### config.mk
export PLATFORM = ihp-sg13g2
export DESIGN_NAME = d_cache_ctrl
export DESIGN_NICKNAME = d
export VERILOG_FILES = /design/src/rtl/d_cache_ctrl_pkg.sv /design/src/rtl/d_cache_array.sv /design/src/rtl/d_cache_ctrl.sv
export SDC_FILE = /design/constraint.sdc
export NUM_CORES = 1
export LEC_CHECK = 0
export BUFFER_PORTS_ARGS = -buffer_cell sg13g2_buf_4
export CAP_MARGIN = 40
export CORE_ASPECT_RATIO = 1.5
export CORE_UTILIZATION = 35
export CTS_BUF_LIST = sg13g2_buf_4
export DETAILED_ROUTE_END_ITERATION = 12
export PLACE_DENSITY_LB_ADDON = 0.2
export SLEW_MARGIN = 20
export SYNTH_ARGS = -nofsm -noshare
export SYNTH_HDL_FRONTEND = slang
export SYNTH_SLANG_ARGS = --single-unit
### constraint.sdc
create_clock -name i_clk -period 5.4 [get_ports i_clk]
set_input_delay 1.08 -clock i_clk [delete_from_list [all_inputs] [get_ports i_clk]]
set_output_delay 1.08 -clock i_clk [all_outputs]
set_load 0.02 [all_outputs]
### src/rtl/d_cache_ctrl_pkg.sv
// Shared constants, field widths and FSM encoding for the write-through data cache.
package d_cache_ctrl_pkg;

    localparam int unsigned LATENCY_DEF = 4;
    localparam int unsigned ADDR_W      = 16;
    localparam int unsigned TAG_W       = 12;
    localparam int unsigned IDX_W       = 2;
    localparam int unsigned OFF_W       = 2;
    localparam int unsigned NUM_LINES   = 1 << IDX_W;
    localparam int unsigned LINE_WORDS  = 1 << OFF_W;

    typedef enum logic [1:0] {
        StIdle  = 2'd0,
        StRmiss = 2'd1,
        StWrite = 2'd2
    } state_t;

endpackage

### src/rtl/d_cache_array.sv
// Valid/tag/data storage: combinational read port, one synchronous write port
// (full-line fill or single-word update).
module d_cache_array
    import d_cache_ctrl_pkg::*;
#(
    parameter int unsigned WORD = 16
) (
    input  logic                       i_clk,
    input  logic                       i_reset,
    input  logic [IDX_W-1:0]           i_rd_idx,
    output logic                       o_rd_valid,
    output logic [TAG_W-1:0]           o_rd_tag,
    output logic [LINE_WORDS*WORD-1:0] o_rd_line,
    input  logic                       i_fill,
    input  logic                       i_upd,
    input  logic [IDX_W-1:0]           i_wr_idx,
    input  logic [OFF_W-1:0]           i_wr_off,
    input  logic [TAG_W-1:0]           i_wr_tag,
    input  logic [LINE_WORDS*WORD-1:0] i_wr_line,
    input  logic [WORD-1:0]            i_wr_word
);

    logic [NUM_LINES-1:0]       r_valid;
    logic [TAG_W-1:0]           r_tag  [NUM_LINES];
    logic [LINE_WORDS*WORD-1:0] r_data [NUM_LINES];

    always_ff @(posedge i_clk or posedge i_reset) begin
        if (i_reset) begin
            r_valid <= '0;
        end else if (i_fill) begin
            r_valid[i_wr_idx] <= 1'b1;
        end
    end

    // Tag and data need no reset: valid gates every use of them.
    always_ff @(posedge i_clk) begin
        if (i_fill) begin
            r_tag[i_wr_idx]  <= i_wr_tag;
            r_data[i_wr_idx] <= i_wr_line;
        end else if (i_upd) begin
            r_data[i_wr_idx][WORD*i_wr_off +: WORD] <= i_wr_word;
        end
    end

    assign o_rd_valid = r_valid[i_rd_idx];
    assign o_rd_tag   = r_tag[i_rd_idx];
    assign o_rd_line  = r_data[i_rd_idx];

endmodule

### src/rtl/d_cache_ctrl.sv
// Direct-mapped write-through data cache controller: zero-stall read hits,
// 4-word line fill on read miss, write-through with no allocate.
module d_cache_ctrl
    import d_cache_ctrl_pkg::*;
#(
    parameter int unsigned LATENCY = LATENCY_DEF,
    parameter int unsigned WORD    = 16
) (
    input  logic                       i_clk,
    input  logic                       i_reset,
    input  logic                       i_d_read,
    input  logic                       i_d_write,
    input  logic [ADDR_W-1:0]          i_d_addr,
    input  logic [WORD-1:0]            i_d_wdata,
    output logic [WORD-1:0]            o_d_rdata,
    output logic                       o_d_stall,
    output logic                       o_mem_read,
    output logic                       o_mem_write,
    output logic [ADDR_W-1:0]          o_mem_addr,
    output logic [WORD-1:0]            o_mem_wdata,
    input  logic [LINE_WORDS*WORD-1:0] i_mem_rdata,
    output logic [15:0]                o_rd_hits,
    output logic [15:0]                o_rd_misses
);

    localparam logic [3:0] CNT_LAST = 4'(LATENCY - 1);

    state_t              r_state;
    state_t              w_state_next;
    logic [3:0]          r_cnt;
    logic [ADDR_W-1:0]   r_addr;
    logic [WORD-1:0]     r_wdata;
    logic                r_hit;
    logic [15:0]         r_rd_hits;
    logic [15:0]         r_rd_misses;

    logic                       w_valid;
    logic [TAG_W-1:0]           w_tag;
    logic [LINE_WORDS*WORD-1:0] w_line;
    logic                       w_hit;
    logic                       w_last;
    logic                       w_accept;
    logic                       w_fill;
    logic                       w_upd;

    d_cache_array #(
        .WORD (WORD)
    ) u_array (
        .i_clk      (i_clk),
        .i_reset    (i_reset),
        .i_rd_idx   (i_d_addr[OFF_W +: IDX_W]),
        .o_rd_valid (w_valid),
        .o_rd_tag   (w_tag),
        .o_rd_line  (w_line),
        .i_fill     (w_fill),
        .i_upd      (w_upd),
        .i_wr_idx   (r_addr[OFF_W +: IDX_W]),
        .i_wr_off   (r_addr[OFF_W-1:0]),
        .i_wr_tag   (r_addr[ADDR_W-1 -: TAG_W]),
        .i_wr_line  (i_mem_rdata),
        .i_wr_word  (r_wdata)
    );

    assign w_hit    = w_valid && (w_tag == i_d_addr[ADDR_W-1 -: TAG_W]);
    assign w_last   = (r_cnt == CNT_LAST);
    assign w_accept = (r_state == StIdle) && (i_d_write || (i_d_read && !w_hit));
    assign w_fill   = (r_state == StRmiss) && w_last;
    assign w_upd    = (r_state == StWrite) && w_last && r_hit;

    always_ff @(posedge i_clk or posedge i_reset) begin
        if (i_reset) begin
            r_state <= StIdle;
        end else begin
            r_state <= w_state_next;
        end
    end

    always_comb begin
        w_state_next = r_state;
        unique case (r_state)
            StIdle: begin
                if (i_d_write) begin
                    w_state_next = StWrite;
                end else if (i_d_read && !w_hit) begin
                    w_state_next = StRmiss;
                end
            end
            StRmiss, StWrite: begin
                if (w_last) begin
                    w_state_next = StIdle;
                end
            end
            default: w_state_next = StIdle;
        endcase
    end

    always_comb begin
        o_d_rdata   = '0;
        o_d_stall   = 1'b0;
        o_mem_read  = 1'b0;
        o_mem_write = 1'b0;
        o_mem_addr  = '0;
        o_mem_wdata = '0;
        // Reset forces every handshake low even mid-access.
        if (!i_reset) begin
            unique case (r_state)
                StIdle: begin
                    if (i_d_write) begin
                        o_d_stall   = 1'b1;
                        o_mem_write = 1'b1;
                        o_mem_addr  = i_d_addr;
                        o_mem_wdata = i_d_wdata;
                    end else if (i_d_read) begin
                        if (w_hit) begin
                            o_d_rdata = w_line[WORD*i_d_addr[OFF_W-1:0] +: WORD];
                        end else begin
                            o_d_stall  = 1'b1;
                            o_mem_read = 1'b1;
                            o_mem_addr = {i_d_addr[ADDR_W-1:OFF_W], {OFF_W{1'b0}}};
                        end
                    end
                end
                StRmiss: begin
                    o_mem_read = 1'b1;
                    o_mem_addr = {r_addr[ADDR_W-1:OFF_W], {OFF_W{1'b0}}};
                    o_d_stall  = !w_last;
                    if (w_last) begin
                        o_d_rdata = i_mem_rdata[WORD*r_addr[OFF_W-1:0] +: WORD];
                    end
                end
                StWrite: begin
                    o_mem_write = 1'b1;
                    o_mem_addr  = r_addr;
                    o_mem_wdata = r_wdata;
                    o_d_stall   = !w_last;
                end
                default: ;
            endcase
        end
    end

    always_ff @(posedge i_clk or posedge i_reset) begin
        if (i_reset) begin
            r_cnt   <= '0;
            r_addr  <= '0;
            r_wdata <= '0;
            r_hit   <= 1'b0;
        end else if (w_accept) begin
            r_cnt   <= 4'd1;
            r_addr  <= i_d_addr;
            r_wdata <= i_d_wdata;
            r_hit   <= w_hit;
        end else if (r_state != StIdle) begin
            r_cnt <= w_last ? 4'd0 : r_cnt + 4'd1;
        end
    end

    always_ff @(posedge i_clk or posedge i_reset) begin
        if (i_reset) begin
            r_rd_hits   <= '0;
            r_rd_misses <= '0;
        end else if ((r_state == StIdle) && i_d_read && !i_d_write) begin
            if (w_hit) begin
                r_rd_hits <= r_rd_hits + 16'd1;
            end else begin
                r_rd_misses <= r_rd_misses + 16'd1;
            end
        end
    end

    assign o_rd_hits   = r_rd_hits;
    assign o_rd_misses = r_rd_misses;

endmodule

==> flow_summary.json, run 1 <==
{
  "first_global_vias": 13600,
  "netlist_instances": 1458,
  "synthDistinctLibCells": 35,
  "max_cap_violations": 0,
  "period_share": 0.808,
  "p_per_area_nw_per_um2": 224,
  "vias": 12600,
  "yosysTopAreaCell": "dfrbpq_1",
  "antenna_cells": 0,
  "start_kind": "primary input",
  "cts_buffer_depth": 3,
  "finalSetupViolCount": 0,
  "nets": 2094,
  "grt_max_degree": 17,
  "grt_antenna_before_repair": 0,
  "crit_arrival_ps": 3280,
  "yosysWarnings": 1,
  "gp_congestion": 0.600,
  "fmax_ghz": 0.229,
  "root_buffer": "buf_4",
  "cts_setup_buffers": 0,
  "gr-total-overflow": 0,
  "slew_violations": 0,
  "clkSinkCount": 379,
  "cts_tree": "built",
  "drtIter0Drc": 561,
  "grtUsageTotal": 0.0825,
  "hpwlAfterDp_mm": 61.8,
  "die_width_um": 293,
  "leakage_nw": 3860,
  "synthesis.area_um2": 34800,
  "nFillCells": 5771,
  "drt-wirelength-per-cell_um": 38.1,
  "r2r_slack_ps": 2620,
  "wirelength_mm": 78.2,
  "vdd_drop_max_uv": 4640,
  "placed_cell_area_um2": 38800,
  "metal2Wirelength_mm": 41.1,
  "drv_fanout": 1,
  "period_needed_ps": 4360,
  "stdcell_area_um2": 40500,
  "avgSynthCellArea_um2": 23.9,
  "multi_input_area_um2": 14300,
  "crit_path_max_fanout": 8,
  "ys.flop_type": "dfrbpq_1",
  "taps": 0,
  "status": "complete, but fails checks",
  "postRouteAntennaNets": 0,
  "design.core.area_um2": 98200,
  "seq_area_um2": 18600,
  "dr.pass1.iters": 4,
  "yosysTopAreaCellShare": 0.533,
  "cts.clk_slew.worst_paths_ps": 40,
  "violations": "fanout limit",
  "die_h_um": 421,
  "yosysMostFrequentCell": "dfrbpq_1",
  "setup_tns_ps": 0,
  "wl_metal3_mm": 36.0,
  "cp-end-kind": "output port",
  "final-hold-violation-count": 0,
  "vias_per_cell": 6.15,
  "reg2reg_depth": 8,
  "worstMarginPinSlew_ps": 704,
  "dr_wl_metal4_mm": 1.01,
  "ctsHoldBuffers": 0,
  "synth-seq-cells": 379,
  "grt_setup_unrepaired": "false",
  "drive_above_1_share": 0.148,
  "grt_pass1_wl_mm": 113,
  "worst_hold_path_type": "reg2reg",
  "synthTopCellsByArea": "dfrbpq_1, mux2_1, mux4_1, o21ai_1, nand2_1",
  "insertion_delay_ps": 470,
  "boundaryPins": 183,
  "drc": 0,
  "synthToLayoutAreaGrowth_pct": 16.1,
  "io_buffers": 182,
  "synth_commonest_cells": "dfrbpq_1, mux2_1, nand2_1, mux4_1, o21ai_1",
  "htreeDepth": 4,
  "num_rows": 101,
  "slew-limit-headroom": 0.719,
  "ys_seq_area_frac": 0.533,
  "cts_resized": 0,
  "power_mw": 9.07,
  "setup.worst_path.class": "in2out",
  "finClkSkew_ps": 20.7,
  "initial_utilization": 0.355,
  "dieArea_um2": 123000,
  "hold_path_depth": 2,
  "holdWs_ps": 284,
  "numCtsBuffers": 83,
  "crit_required_ps": 4320
}
state kept, by name (all words and copies together) (netlist names):
name	cells
u_array.r_data	256
o_rd_hits	16
r_cnt	4
o_rd_misses	16
u_array.r_tag	48
u_array.r_valid	4
r_hit	1
r_addr	16
r_wdata	16
r_state	2
layout make-up:
type                            instances  area share
Clock inverter                         43     0.00677
Inverter                                8     0.00108
Multi-Input combinational cell        902       0.354
Sequential cell                       379       0.459
Clock buffer                           97      0.0348
Tie cell                              304      0.0545
Timing Repair Buffer                  316      0.0896
metal layers:
layer   track usage  vias to the layer above  share of wire
Metal2        0.198                     5977           0.53
Metal4     0.000308                        0          0.013
Metal5            0                        -              0
Metal3        0.137                      141           0.46
Metal1            -                     6476              -
logic make-up after synthesis:
family	after synthesis	share of synthesized area
multiplexers	432	0.285
flip-flops	379	0.533
AND/OR/NAND/NOR	265	0.0636
buffers and inverters	176	0.0554
AO/OA/AOI/OAI	161	0.0444
XOR/XNOR	44	0.0183
other	1	0.000208
metrics by stage:
stage | worst slack [ps] | util | cells
floorplan | 1420 | - | 1761
global placement | 1150 | 0.395 | 1909
detailed placement | 1050 | 0.395 | 1909
finish | 1040 | 0.412 | 2049
global route | 901 | 0.412 | 2049
CTS | 1040 | 0.412 | 2049
path summary, 6_finish.rpt:
path | from | endpoint
max | i_d_addr[2] | o_d_rdata[9]
min in group asynchronous | i_reset | r_addr[5]
max in group asynchronous | i_reset | o_rd_hits[15]
max reg2reg | r_state[1] | u_array.r_data[0][5]
min reg2reg | u_array.r_data[1][33] | u_array.r_data[1][33]
min | u_array.r_data[1][33] | u_array.r_data[1][33]
worst max-delay path, cell delays in order:
cell and delay, ps:
buf_4 110, buf_2 190, buf_1 200, mux4_1 270, xor2_1 110, nor4_2 240, and3_1 290, buf_2 210
buf_1 210, a22oi_1 130, nor2_1 90, buf_4 120
report_power, final:
| part | switching, mW | internal [mW] | total [mW] |
|---|---|---|---|
| registers | 0.484 | 5.23 | 5.71 |
| logic | 0.802 | 1.13 | 1.93 |
| clock network | 0.729 | 0.690 | 1.42 |
layout by cell type, fill, tap and decap left out, drive strengths merged:
cell type and count:
nor3 6, tiehi 304, o21ai 95, xnor2 39, a22oi 35, mux4 105, nor2b 29, or3 1
nor2 46, dfrbpq 379, and3 2, a221oi 2, and4 3, a21oi 27, nor4 4, nand2b 10
nand3 9, nand4 16, or2 3, nand2 118, inv 51, and2 17, a21o 2, nand3b 1
xor2 5, buf 413, mux2 327
(Power assumes the default switching activity.)
==> inputs of run 2 (changes only) <==
==> constraint.sdc (replaced) <==
create_clock -name i_clk -period 3.5 [get_ports i_clk]
set_input_delay 0.7 -clock i_clk [delete_from_list [all_inputs] [get_ports i_clk]]
set_output_delay 0.7 -clock i_clk [all_outputs]
set_load 0.02 [all_outputs]
==> run 2 against run 1 <==
The run still ends with fanout limit unresolved. Die area unchanged. Global-route usage about the same. Clock power increased by 54%. Largest cell class unchanged.
==> flow_summary.json, run 2 (synthesis results as in run 1) <==
{
  "drtIter0Drc": 518,
  "seq_area_um2": 18600,
  "hold_path_depth": 1,
  "final-hold-violation-count": 0,
  "synthToLayoutAreaGrowth_pct": 16.6,
  "fmax_ghz": 0.303,
  "reg2reg_depth": 9,
  "leakage_nw": 3840,
  "grt_antenna_before_repair": 1,
  "slew_violations": 0,
  "postRouteAntennaNets": 0,
  "num_rows": 101,
  "largest_register_ffs": 256,
  "vdd_drop_max_uv": 10200,
  "crit_path_max_fanout": 7,
  "period_needed_ps": 3300,
  "vias": 12500,
  "cts_tree": "built",
  "p_per_area_nw_per_um2": 345,
  "die_width_um": 293,
  "grt_pass1_wl_mm": 112,
  "layout_common_cells": "dfrbpq_1, mux2_1, tiehi",
  "grt_max_degree": 17,
  "htreeDepth": 4,
  "worstHoldEndpoint": "o_rd_hits[15]",
  "io_buffers": 182,
  "die_h_um": 421,
  "max_cap_violations": 0,
  "drt-wirelength-per-cell_um": 37.7,
  "setup.worst_path.class": "in2out",
  "first_global_vias": 13600,
  "taps": 0,
  "grt_setup_unrepaired": "false",
  "cts.clk_slew.worst_paths_ps": 50,
  "design.core.area_um2": 98200,
  "antenna_cells": 0,
  "slew-limit-headroom": 0.734,
  "ctsHoldBuffers": 0,
  "multi_input_area_um2": 14300,
  "crit_path_max_incr_delay_ps": 320,
  "nFillCells": 5829,
  "root_buffer": "buf_4",
  "start_kind": "primary input",
  "boundaryPins": 183,
  "r2r_slack_ps": 1100,
  "drv_fanout": 1,
  "period_share": 0.944,
  "final_common_cell": "dfrbpq_1",
  "regToRegStartpoint": "r_state[1]",
  "clkSinkCount": 379,
  "cp_cell_sequence": "buf_4 > buf_2 > buf_2 > buf_1 > buf_1 > mux4_1 > mux4_1 > a22oi_1 > nor2_1 > buf_4",
  "worstMarginPinSlew_ps": 667,
  "finalSetupViolCount": 0,
  "nets": 2110,
  "crit_required_ps": 2800,
  "violations": "fanout limit",
  "crit_path_top_delay_cell": "buf_1",
  "insertion_delay_ps": 480,
  "hold_start": "o_rd_hits[15]",
  "gr-total-overflow": 0,
  "wirelength_mm": 77.8,
  "cts_setup_buffers": 0,
  "fin_util": 0.414,
  "cts_resized": 0,
  "numCtsBuffers": 83,
  "finClkSkew_ps": 20.9,
  "setup_tns_ps": 0,
  "vias_per_cell": 6.06,
  "dieArea_um2": 123000,
  "reg_top3": "u_array.r_data x256, u_array.r_tag x48",
  "dr.pass1.iters": 5,
  "cp-end-kind": "output port",
  "gp_congestion": 0.600,
  "cts_buffer_depth": 3,
  "reg2reg_to": "u_array.r_data[0][14]",
  "hpwlAfterDp_mm": 61.3,
  "grtUsageTotal": 0.0820,
  "crit_arrival_ps": 2600,
  "drive_above_1_share": 0.150,
  "worst_hold_path_type": "reg2reg",
  "initial_utilization": 0.355,
  "drc": 0,
  "status": "complete, but fails checks",
  "largest_register": "u_array.r_data",
  "power_mw": 14.0
}
==> run 2: final cells by class <==
cell class / count / share of cell area
tie cells: 304 / 0.0543
clock buffers: 97 / 0.0346
clock inverters: 40 / 0.00585
inverters: 8 / 0.00107
repair buffers: 332 / 0.0945
multi-input cells: 902 / 0.353
flip-flops and latches: 379 / 0.457
==> run 2: power by group <==
group	internal (mW)	switching (mW)
combinational	1.77	1.25
clock	1.05	1.13
sequential	8.07	0.738
==> run 2: per-layer routing <==
metal,up-vias,track usage,wire [um]
Metal1,6495,-,-
Metal2,5852,0.191,39800
Metal3,147,0.139,36400
Metal4,12,0.00342,1520
Metal5,-,0,52
==> run 2: critical path, delay by kind of cell <==
kind	cells	cell delay (ps)
mux	2	530
compound gates	1	150
simple gates	1	60
buf+inv	6	1140
==> run 2: through the flow <==
| stage | cell area (um^2) | hold WS, ps | std cells | setup slack (ps) |
|---|---|---|---|---|
| floorplan | 37000 | 262 | 1761 | 281 |
| global placement | 39000 | 271 | 1925 | 195 |
| detailed placement | 39000 | 276 | 1925 | 150 |
| CTS | 40600 | 287 | 2062 | 158 |
| global route | 40600 | 301 | 2062 | 50.4 |
| finish | 40600 | 286 | 2062 | 196 |
==> run 2: worst max path at each step <==
stage / start / to / slack [ps]
after detailed placement: i_d_addr[2] / o_d_rdata[6] / 150
after floorplan: i_reset / o_mem_addr[10] / 280
after CTS: i_d_addr[2] / o_d_rdata[6] / 160
after global placement: i_d_addr[2] / o_d_rdata[6] / 190
final: i_d_addr[2] / o_d_rdata[6] / 200
after global routing: i_d_addr[2] / o_mem_addr[3] / 50
